<file path="config.mk">
export PLATFORM = asap7
export DESIGN_NAME = operand_stack_mp
export DESIGN_NICKNAME = d
export VERILOG_FILES = /design/src/rtl/operand_stack_mp.sv
export SDC_FILE = /design/constraint.sdc
export NUM_CORES = 2
export LEC_CHECK = 0
export BUFFER_PORTS_ARGS = -buffer_cell BUFx2_ASAP7_75t_R
export CAP_MARGIN = 15
export CORE_ASPECT_RATIO = 0.75
export CORE_MARGIN = 1.2
export CORE_UTILIZATION = 50
export CORNER = BC
export CTS_BUF_LIST = BUFx8_ASAP7_75t_R
export CTS_CLUSTER_DIAMETER = 5
export DETAILED_ROUTE_END_ITERATION = 8
export PLACE_DENSITY_LB_ADDON = 0.15
export SLEW_MARGIN = 20
export SYNTH_ARGS = -nofsm -noshare
export SYNTH_HDL_FRONTEND = slang
export SYNTH_SLANG_ARGS = --single-unit
</file>
<file path="constraint.sdc">
# times in ps, capacitances in fF
create_clock -name clk -period 410 [get_ports clk]
set_input_delay 102.5 -clock clk [delete_from_list [all_inputs] [get_ports clk]]
set_output_delay 102.5 -clock clk [all_outputs]
set_load 10 [all_outputs]
</file>
<file path="src/rtl/operand_stack_mp.sv">
// operand_stack_mp: operand stack for the wasm core. Each operation pops
// 0..MAX_POP entries and optionally pushes one entry in the same cycle. The
// top three entries are exposed for operand fetch. Overflow, underflow and a
// bad pop count latch a sticky trap code that holds until reset.
module operand_stack_mp #(
   parameter int WIDTH   = 64,
   parameter int DEPTH   = 16,
   parameter int MAX_POP = 3
) (
   input  logic                         clk,
   input  logic                         reset,
   input  logic                         op_valid,
   input  logic [1:0]                   op_pop,
   input  logic                         op_push,
   input  logic [WIDTH-1:0]             push_data,
   output logic [WIDTH-1:0]             top0,
   output logic [WIDTH-1:0]             top1,
   output logic [WIDTH-1:0]             top2,
   output logic [$clog2(DEPTH+1)-1:0]   count,
   output logic                         empty,
   output logic                         full,
   output logic [3:0]                   trap
);

   localparam int CW = $clog2(DEPTH + 1);   // count width
   localparam int XW = CW + 1;              // widened so pop/push arithmetic cannot wrap
   localparam int AW = $clog2(DEPTH);       // storage address width

   localparam logic [3:0] TRAP_NONE  = 4'd0;
   localparam logic [3:0] TRAP_UNDER = 4'd1;
   localparam logic [3:0] TRAP_OVER  = 4'd2;
   localparam logic [3:0] TRAP_BADPOP = 4'd3;

   // Error classification in priority order: bad pop count, underflow, overflow.
   function automatic logic [3:0] f_classify(input logic [XW-1:0] pop_x,
                                             input logic [XW-1:0] count_x,
                                             input logic [XW-1:0] new_x);
      if (pop_x > XW'(MAX_POP)) begin
         return TRAP_BADPOP;
      end else if (pop_x > count_x) begin
         return TRAP_UNDER;
      end else if (new_x > XW'(DEPTH)) begin
         return TRAP_OVER;
      end else begin
         return TRAP_NONE;
      end
   endfunction

   logic [WIDTH-1:0] r_mem [DEPTH];
   logic [CW-1:0]    r_count;
   logic [3:0]       r_trap;

   logic [XW-1:0]    w_count_x;
   logic [XW-1:0]    w_pop_x;
   logic [XW-1:0]    w_new_x;
   logic [3:0]       w_err;
   logic             w_commit;
   logic             w_ok;
   logic             w_we;
   logic [AW-1:0]    w_wr_addr;
   logic [AW-1:0]    w_i0;
   logic [AW-1:0]    w_i1;
   logic [AW-1:0]    w_i2;

   assign w_count_x = {1'b0, r_count};
   assign w_pop_x   = {{(XW-2){1'b0}}, op_pop};
   assign w_new_x   = w_count_x - w_pop_x + {{(XW-1){1'b0}}, op_push};
   assign w_err     = f_classify(w_pop_x, w_count_x, w_new_x);

   // An operation is only considered while no trap is latched.
   assign w_commit  = op_valid & (r_trap == TRAP_NONE);
   assign w_ok      = w_commit & (w_err == TRAP_NONE);
   assign w_we      = w_ok & op_push;

   // The pushed value lands directly above the entries that survive the pop.
   assign w_wr_addr = AW'(w_count_x - w_pop_x);

   // Count and sticky trap; an erroring operation changes nothing but the trap.
   always_ff @(posedge clk or negedge reset) begin
      if (!reset) begin
         r_count <= '0;
         r_trap  <= TRAP_NONE;
      end else if (w_commit) begin
         if (w_err != TRAP_NONE) begin
            r_trap <= w_err;
         end else begin
            r_count <= CW'(w_new_x);
         end
      end
   end

   // Stack storage; contents are not cleared by reset, count alone defines validity.
   always_ff @(posedge clk) begin
      if (w_we) begin
         r_mem[w_wr_addr] <= push_data;
      end
   end

   // Top-of-stack views come only from registered state.
   assign w_i0 = AW'(w_count_x - XW'(1));
   assign w_i1 = AW'(w_count_x - XW'(2));
   assign w_i2 = AW'(w_count_x - XW'(3));

   assign top0  = (w_count_x >= XW'(1)) ? r_mem[w_i0] : '0;
   assign top1  = (w_count_x >= XW'(2)) ? r_mem[w_i1] : '0;
   assign top2  = (w_count_x >= XW'(3)) ? r_mem[w_i2] : '0;
   assign count = r_count;
   assign empty = (r_count == CW'(0));
   assign full  = (r_count == CW'(DEPTH));
   assign trap  = r_trap;

endmodule

</file>
Word-level counts from Yosys, hierarchy flattened
Memory sizes are Yosys's and may differ from the RTL's. Index checks and enable logic that the tools add are counted.

Bitwise operators: 4. Equal/unequal tests: 1. Div/mod/pow operators: 0. Muxes and demuxes: 8. Reduce and logical (&&, ||, !) cells: 6. Add/sub/neg operators: 5. Multipliers: 0. Shift operators: 0. $lt $le $gt $ge: 6.

Operator list (number): 64-bit 2-to-1 mux (3); 5-bit by 2-bit >= comparator with 1-bit output (second input constant) (2); 4-bit zero test (2); 4-bit by 2-bit subtractor with 4-bit output (second input constant) (2); 6-bit by 1-bit adder with 6-bit output (1); 6-bit by 5-bit > comparator with 1-bit output (second input constant) (1); 5-bit by 2-bit subtractor with 6-bit output (1); 5-bit == test (second input constant) (1); 5-bit by 1-bit >= comparator with 1-bit output (second input constant) (1); 2-bit by 5-bit > comparator with 1-bit output (1); 5-bit zero test (1); 2-bit 2-to-1 mux (2); 4-bit 2-to-1 mux (1); 2-bit AND reduction (2); 4-bit nonzero test (1); 4-bit by 1-bit subtractor with 4-bit output (second input constant) (1); 1-bit bitwise AND (3); 2-bit > comparator (second input constant) (1); 1-bit 2-to-1 mux (2); 1-bit inverter (1).

Bits in latches: 0. Bits in writable memories: 1024. Memory bits (read-only): 0. Memories kept: 1. Input bits: 70. Logic and storage cells: 33. Bits in registers: 9.

Memory list: r_mem (words 16, bits a word 64, read ports 3, clocked after memory_dff 0, write ports 1, line 49) `logic [WIDTH-1:0] r_mem [DEPTH];`.

Logic depth before layout (Yosys ltp)
Depth in word-level cells: 11. Depth in mapped cells: 16. Depth with buffers taken out: 8.

Worst setup path before layout
No wires, ideal clock.

Kind: reg-to-reg. Start: register r_count[0] (netlist: count[0]). End: memory r_mem[11][37]. Path buffers: 8. Arrival: 410.2 ps. Library setup time: 15.1 ps. Slack: -15.2 ps. Stages on the path, launching flop included: 15. Cell sequence: DFFASRHQNx1 BUFx3 BUFx2 BUFx2 BUFx2 BUFx2 NAND2x1 FAx1 OR3x1 BUFx3 OR5x1 BUFx2 BUFx2 NAND2x1 OA21x2.

Longest elaborated chain between the ends: 11.

Ends and longest elaborated chain: start, declared (line 50) `logic [CW-1:0] r_count;`; start signal, assigned (line 87) `r_count <= CW'(w_new_x);`; 5-bit by 2-bit subtractor with 6-bit output (line 76) `assign w_wr_addr = AW'(w_count_x - w_pop_x);`; 6-bit by 1-bit adder with 6-bit output (line 67) `assign w_new_x = w_count_x - w_pop_x + {{(XW-1){1'b0}}, op_push};`; 6-bit by 5-bit > comparator with 1-bit output (line 42) `end else if (new_x > XW'(DEPTH)) begin`; 2-bit 2-to-1 mux (line 42); 2-bit 2-to-1 mux (line 40) `end else if (pop_x > count_x) begin`; 4-bit 2-to-1 mux (line 38) `if (pop_x > XW'(MAX_POP)) begin`; 4-bit zero test (line 72) `assign w_ok = w_commit & (w_err == TRAP_NONE);`; 1-bit bitwise AND (line 72); 1-bit bitwise AND (line 73) `assign w_we = w_ok & op_push;`; 1-bit 2-to-1 mux (line 94) `if (w_we) begin`; 1-bit 2-to-1 mux (not written as such) (line 95) `r_mem[w_wr_addr] <= push_data;`; end, declared (line 49).

Several ways; a longest one is shown, not always the timed one.

Worst setup path after layout
Start: register r_count[1] (netlist: count[1]). End: output port top0[41].

Longest elaborated chain between the ends: 3.

Ends and longest elaborated chain: 4-bit by 1-bit subtractor with 4-bit output (line 100) `assign w_i0 = AW'(w_count_x - XW'(1));`; memory 16 x 64 bit; 64-bit 2-to-1 mux * (line 104) `assign top0 = (w_count_x >= XW'(1)) ? r_mem[w_i0] : '0;`; end, declared (line 16) `output logic [WIDTH-1:0] top0,`.

Every way passes the cells marked *; elsewhere a longest branch is shown, timed or not.

==> impl_summary.md <==
Run status
The flow ran to the end, but the final reports show violations. The checks that failed: setup timing.

Setup path
For the worst setup path, the data required time is 308 ps. The critical path is of the flop to output port type. Data arrives at the worst endpoint at 374 ps.

The critical-path maximum fanout is 23. STA classifies the critical path startpoint as a flop. The sort of element at the end of the critical path is an output port.

Die
The die is 41.0 um tall. Pin placement for this block handled 273 I/O pins. Once the floorplan was initialized, standard cells occupied 50.4% of the core. The total area inside the core boundary comes to 0.00197 mm^2. The die covers 0.00221 mm^2. From left edge to right edge, the die measures 53.9 um.

The floorplan has 142 rows.

Drt
The total M3 wirelength after detailed routing is 14900 um. The post-route M2 wirelength is 11600 um. After detailed routing, the average wire length per cell comes to 3.43 um.

The first routing iteration left 2397 violations. The wire length reported by the detailed router is 32700 um. The detailed-routing iteration count for the pre-antenna-repair pass is 5. The detailed-route vias per instance is 9.14.

After detailed routing, the number of remaining DRC violations is 0. The detail route stage leaves a number of antenna-violating nets equal to 0. The M4 layer wire length in the routed design is 5270 um. The routed layout has 87057 vias.

Finish
The post-synthesis to final-layout area growth is 13.4%. The number of diodes is 0. In the final layout, the share of cells above drive strength 1 is 39.2%. After filler insertion, the fill cell instance count of the layout stands at 10271. In the final layout, flip-flops and latches occupy 301 um^2.

The area used by multi-input combinational logic is 602 um^2. The number of nets in the final layout is 9052.

Hold path
The worst hold path class is input port to asynchronous set/reset pin.

STA
The share of the clock period used by the worst path is 116%. The final-report max-slew violation count came to 0. The total count of hold-check failures in the final report was 0. The number of failing setup endpoints in the final timing report is 232. The actual slew at the worst max-slew pin is 156 ps. The worst hold margin is 18.2 ps. The maximum achievable frequency is 2100 MHz. The final worst clock skew is 8.04 ps. Once routing completed, OpenROAD measured the worst setup slack at -66.3 ps. The worst slew margin relative to its limit is 51.2%. Setup repair after global routing could not meet its margin everywhere.

For the finished layout, the period the worst path requires is 476 ps.

Logic synthesis
Counting distinct cell types in the post-synthesis netlist gives 35. Of the synthesized area, sequential elements account for 30.3%. The mean instance size in the synthesized netlist is 0.114 um^2. The synthesis-stage register bit count is 1031.

After technology mapping, the gate count stands at 8714. The synthesized cell area is 994 um^2. The number of warnings printed during yosys synthesis is 1.

GRT
Global routing consumed, over all layers together, 16.2% of the routing resources. The number of global-route vias before repair came to 70680. The largest net degree at the start of global routing is 69.

The total congestion overflow after global routing is 0. The first global-routing pass estimated 44000 um of wire.

Run
The count of maximum capacitance violations is 0.

Clocking
The cell sitting at the root of the clock tree is a BUFx8_ASAP7_75t_R. The CTS tree is built. After clock tree synthesis, the clock-pin slew on the worst setup and hold paths is 12 ps.

The clock passes through at most 4 buffers. Clock latency on the worst-skew pair, taken at its later pin, is 95 ps. In this run, CTS created clock tree buffers numbering 165.

The tree built by TritonCTS fans out to 1031 sinks. The count of H-tree levels built during CTS is 4.

Place
At the end of routability-driven placement, the weighted congestion stood at 0.583. During placement, the flow inserted port buffers numbering 270. The half-perimeter wire length after placement is 18800 um.
-- layout make-up --
cell class / count / area share (%)
Clock buffer: 188 / 2.92
Clock inverter: 97 / 0.816
Multi-Input combinational cell: 6190 / 53.4
Inverter: 595 / 2.36
Timing Repair inverter: 3 / 0.0336
Timing Repair Buffer: 986 / 12.6
Sequential cell: 1031 / 26.7
Tap cell: 428 / 1.11
Tie cell: 9 / 0.0349
-- critical path, cell delays in order (launching register included) --
cell and delay (ps):
DFFASRHQNx1_ASAP7_75t_R 52, BUFx6f_ASAP7_75t_R 24, INVx8_ASAP7_75t_R 10, BUFx12f_ASAP7_75t_R 17
BUFx12f_ASAP7_75t_R 23, BUFx6f_ASAP7_75t_R 15, NAND2x1_ASAP7_75t_R 7, OA211x2_ASAP7_75t_R 26
AO21x1_ASAP7_75t_R 16, OA211x2_ASAP7_75t_R 22, OA21x2_ASAP7_75t_R 19, BUFx6f_ASAP7_75t_R 17
-- metrics by stage --
step	TNS [ps]	worst slack, ps	area (um^2)	utilization (%)	cells
floorplan	0	0.0653	994	-	8721
global placement	0	1.44	1010	51.1	8926
detailed placement	-0.890	-0.890	1010	51.1	8926
CTS	-10885	-62.1	1090	55.4	9344
global route	-13200	-72.5	1130	57.2	9527
finish	-10762	-66.3	1130	57.2	9527
-- sequential cells by signal, summed over array words and instances, names as in the netlist --
name and count:
count 5, r_mem 1024, trap 2
-- layout by cell type, fill, tap and decap left out, drive strengths merged, types with 5 or more instances in the layout --
master | Yosys | layout
INV | 595 | 688
OR2 | 16 | 16
OR3 | 417 | 417
AND4 | 5 | 5
DFFASRHQN | 7 | 7
NAND2 | 1651 | 1651
CKINVDC | 0 | 7
BUF | 896 | 1174
OA21 | 725 | 725
AND3 | 109 | 109
AND2 | 80 | 80
OR4 | 31 | 31
AO21 | 1013 | 1013
TIEHI | 1 | 7
AO221 | 37 | 37
XNOR2 | 16 | 16
AOI21 | 26 | 26
DFFHQN | 1024 | 1024
OA211 | 1412 | 1412
NOR2 | 635 | 635
-- Yosys cell counts --
library cell | number | area share, %
NAND2x1_ASAP7_75t_R | 1651 | 15
XOR2x2_ASAP7_75t_R | 2 | 0.032
AO211x2_ASAP7_75t_R | 1 | 0.023
XOR2x1_ASAP7_75t_R | 1 | 0.018
AOI211x1_ASAP7_75t_R | 2 | 0.035
OR5x1_ASAP7_75t_R | 2 | 0.023
INVx2_ASAP7_75t_R | 3 | 0.018
BUFx6f_ASAP7_75t_R | 8 | 0.12
FAx1_ASAP7_75t_R | 1 | 0.021
AO21x1_ASAP7_75t_R | 1012 | 8.9
AO32x1_ASAP7_75t_R | 2 | 0.023
AND4x2_ASAP7_75t_R | 1 | 0.012
OA211x2_ASAP7_75t_R | 1412 | 17
INVx1_ASAP7_75t_R | 592 | 2.6
TIEHIx1_ASAP7_75t_R | 1 | 0.0044
OR2x2_ASAP7_75t_R | 16 | 0.14
AND2x2_ASAP7_75t_R | 80 | 0.70
NAND3x1_ASAP7_75t_R | 2 | 0.032
AND3x1_ASAP7_75t_R | 109 | 0.96
OAI21x1_ASAP7_75t_R | 4 | 0.047
XNOR2x2_ASAP7_75t_R | 16 | 0.26
BUFx2_ASAP7_75t_R | 797 | 5.8
OA21x2_ASAP7_75t_R | 725 | 7.4
AND4x1_ASAP7_75t_R | 4 | 0.041
DFFHQNx1_ASAP7_75t_R | 1024 | 30
OR3x1_ASAP7_75t_R | 417 | 3.7
TIELOx1_ASAP7_75t_R | 1 | 0.0044
NOR2x1_ASAP7_75t_R | 635 | 5.6
BUFx3_ASAP7_75t_R | 84 | 0.74
AO221x1_ASAP7_75t_R | 37 | 0.54
BUFx4f_ASAP7_75t_R | 7 | 0.082
OR4x1_ASAP7_75t_R | 31 | 0.32
AOI21x1_ASAP7_75t_R | 26 | 0.31
AO21x2_ASAP7_75t_R | 1 | 0.010
DFFASRHQNx1_ASAP7_75t_R | 7 | 0.27
-- path summary, 6_finish.rpt --
check | from | to | slack, ps | depth (start not counted)
worst min-delay path | reset | trap[1]$_DFFE_PN0P_ | 18 | 2
worst max register to register | count[0]$_DFFE_PN0P_ | r_mem[13][59]$_DFFE_PP_ | -10 | 13
worst min register to register | r_mem[11][43]$_DFFE_PP_ | r_mem[11][43]$_DFFE_PP_ | 45 | 2
max in group asynchronous | reset | count[2]$_DFFE_PN0P_ | 376 | 2
min in group clk | op_valid | trap[1]$_DFFE_PN0P_ | 36 | 3
worst max-delay path | count[1]$_DFFE_PN0P_ | top0[41] | -66 | 11
-- kinds of logic (layout without fill, tap and decap cells) --
| group | count (synthesis) | after routing | synth area share [%] |
|---|---|---|---|
| AO/OA/AOI/OAI | 3222 | 3222 | 33.9 |
| AND/OR/NAND/NOR | 2948 | 2948 | 26.0 |
| buffers and inverters | 1491 | 1869 | 9.41 |
| flip-flops | 1031 | 1031 | 30.3 |
| XOR/XNOR | 19 | 19 | 0.308 |
| other | 2 | 9 | 0.00880 |
| adder cells (fa/ha/maj) | 1 | 1 | 0.0205 |
-- timing repair --
| item | 4_1_cts | 5_1_grt |
|---|---|---|
| pin swaps | 133 | 143 |
| hold buffers | 1 | 0 |
| resized for setup | 726 | 372 |
| gates cloned | 62 | 62 |
| setup buffers | 71 | 124 |
| setup endpoints to repair | 193 | 219 |
| hold endpoints to repair | 7 | 0 |
-- per-layer routing --
metal	vias to the layer above	share of wire (%)	track usage, %
M1	30608	-	-
M2	47406	35	39.9
M3	8183	46	31.4
M4	842	16	4.63
M5	18	2.9	3.03
M6	0	0.073	0
M7	-	0	0
Power is left out: the tool's default activity adds up to more than one toggle a clock period on the data nets, which glitch-free logic cannot reach.
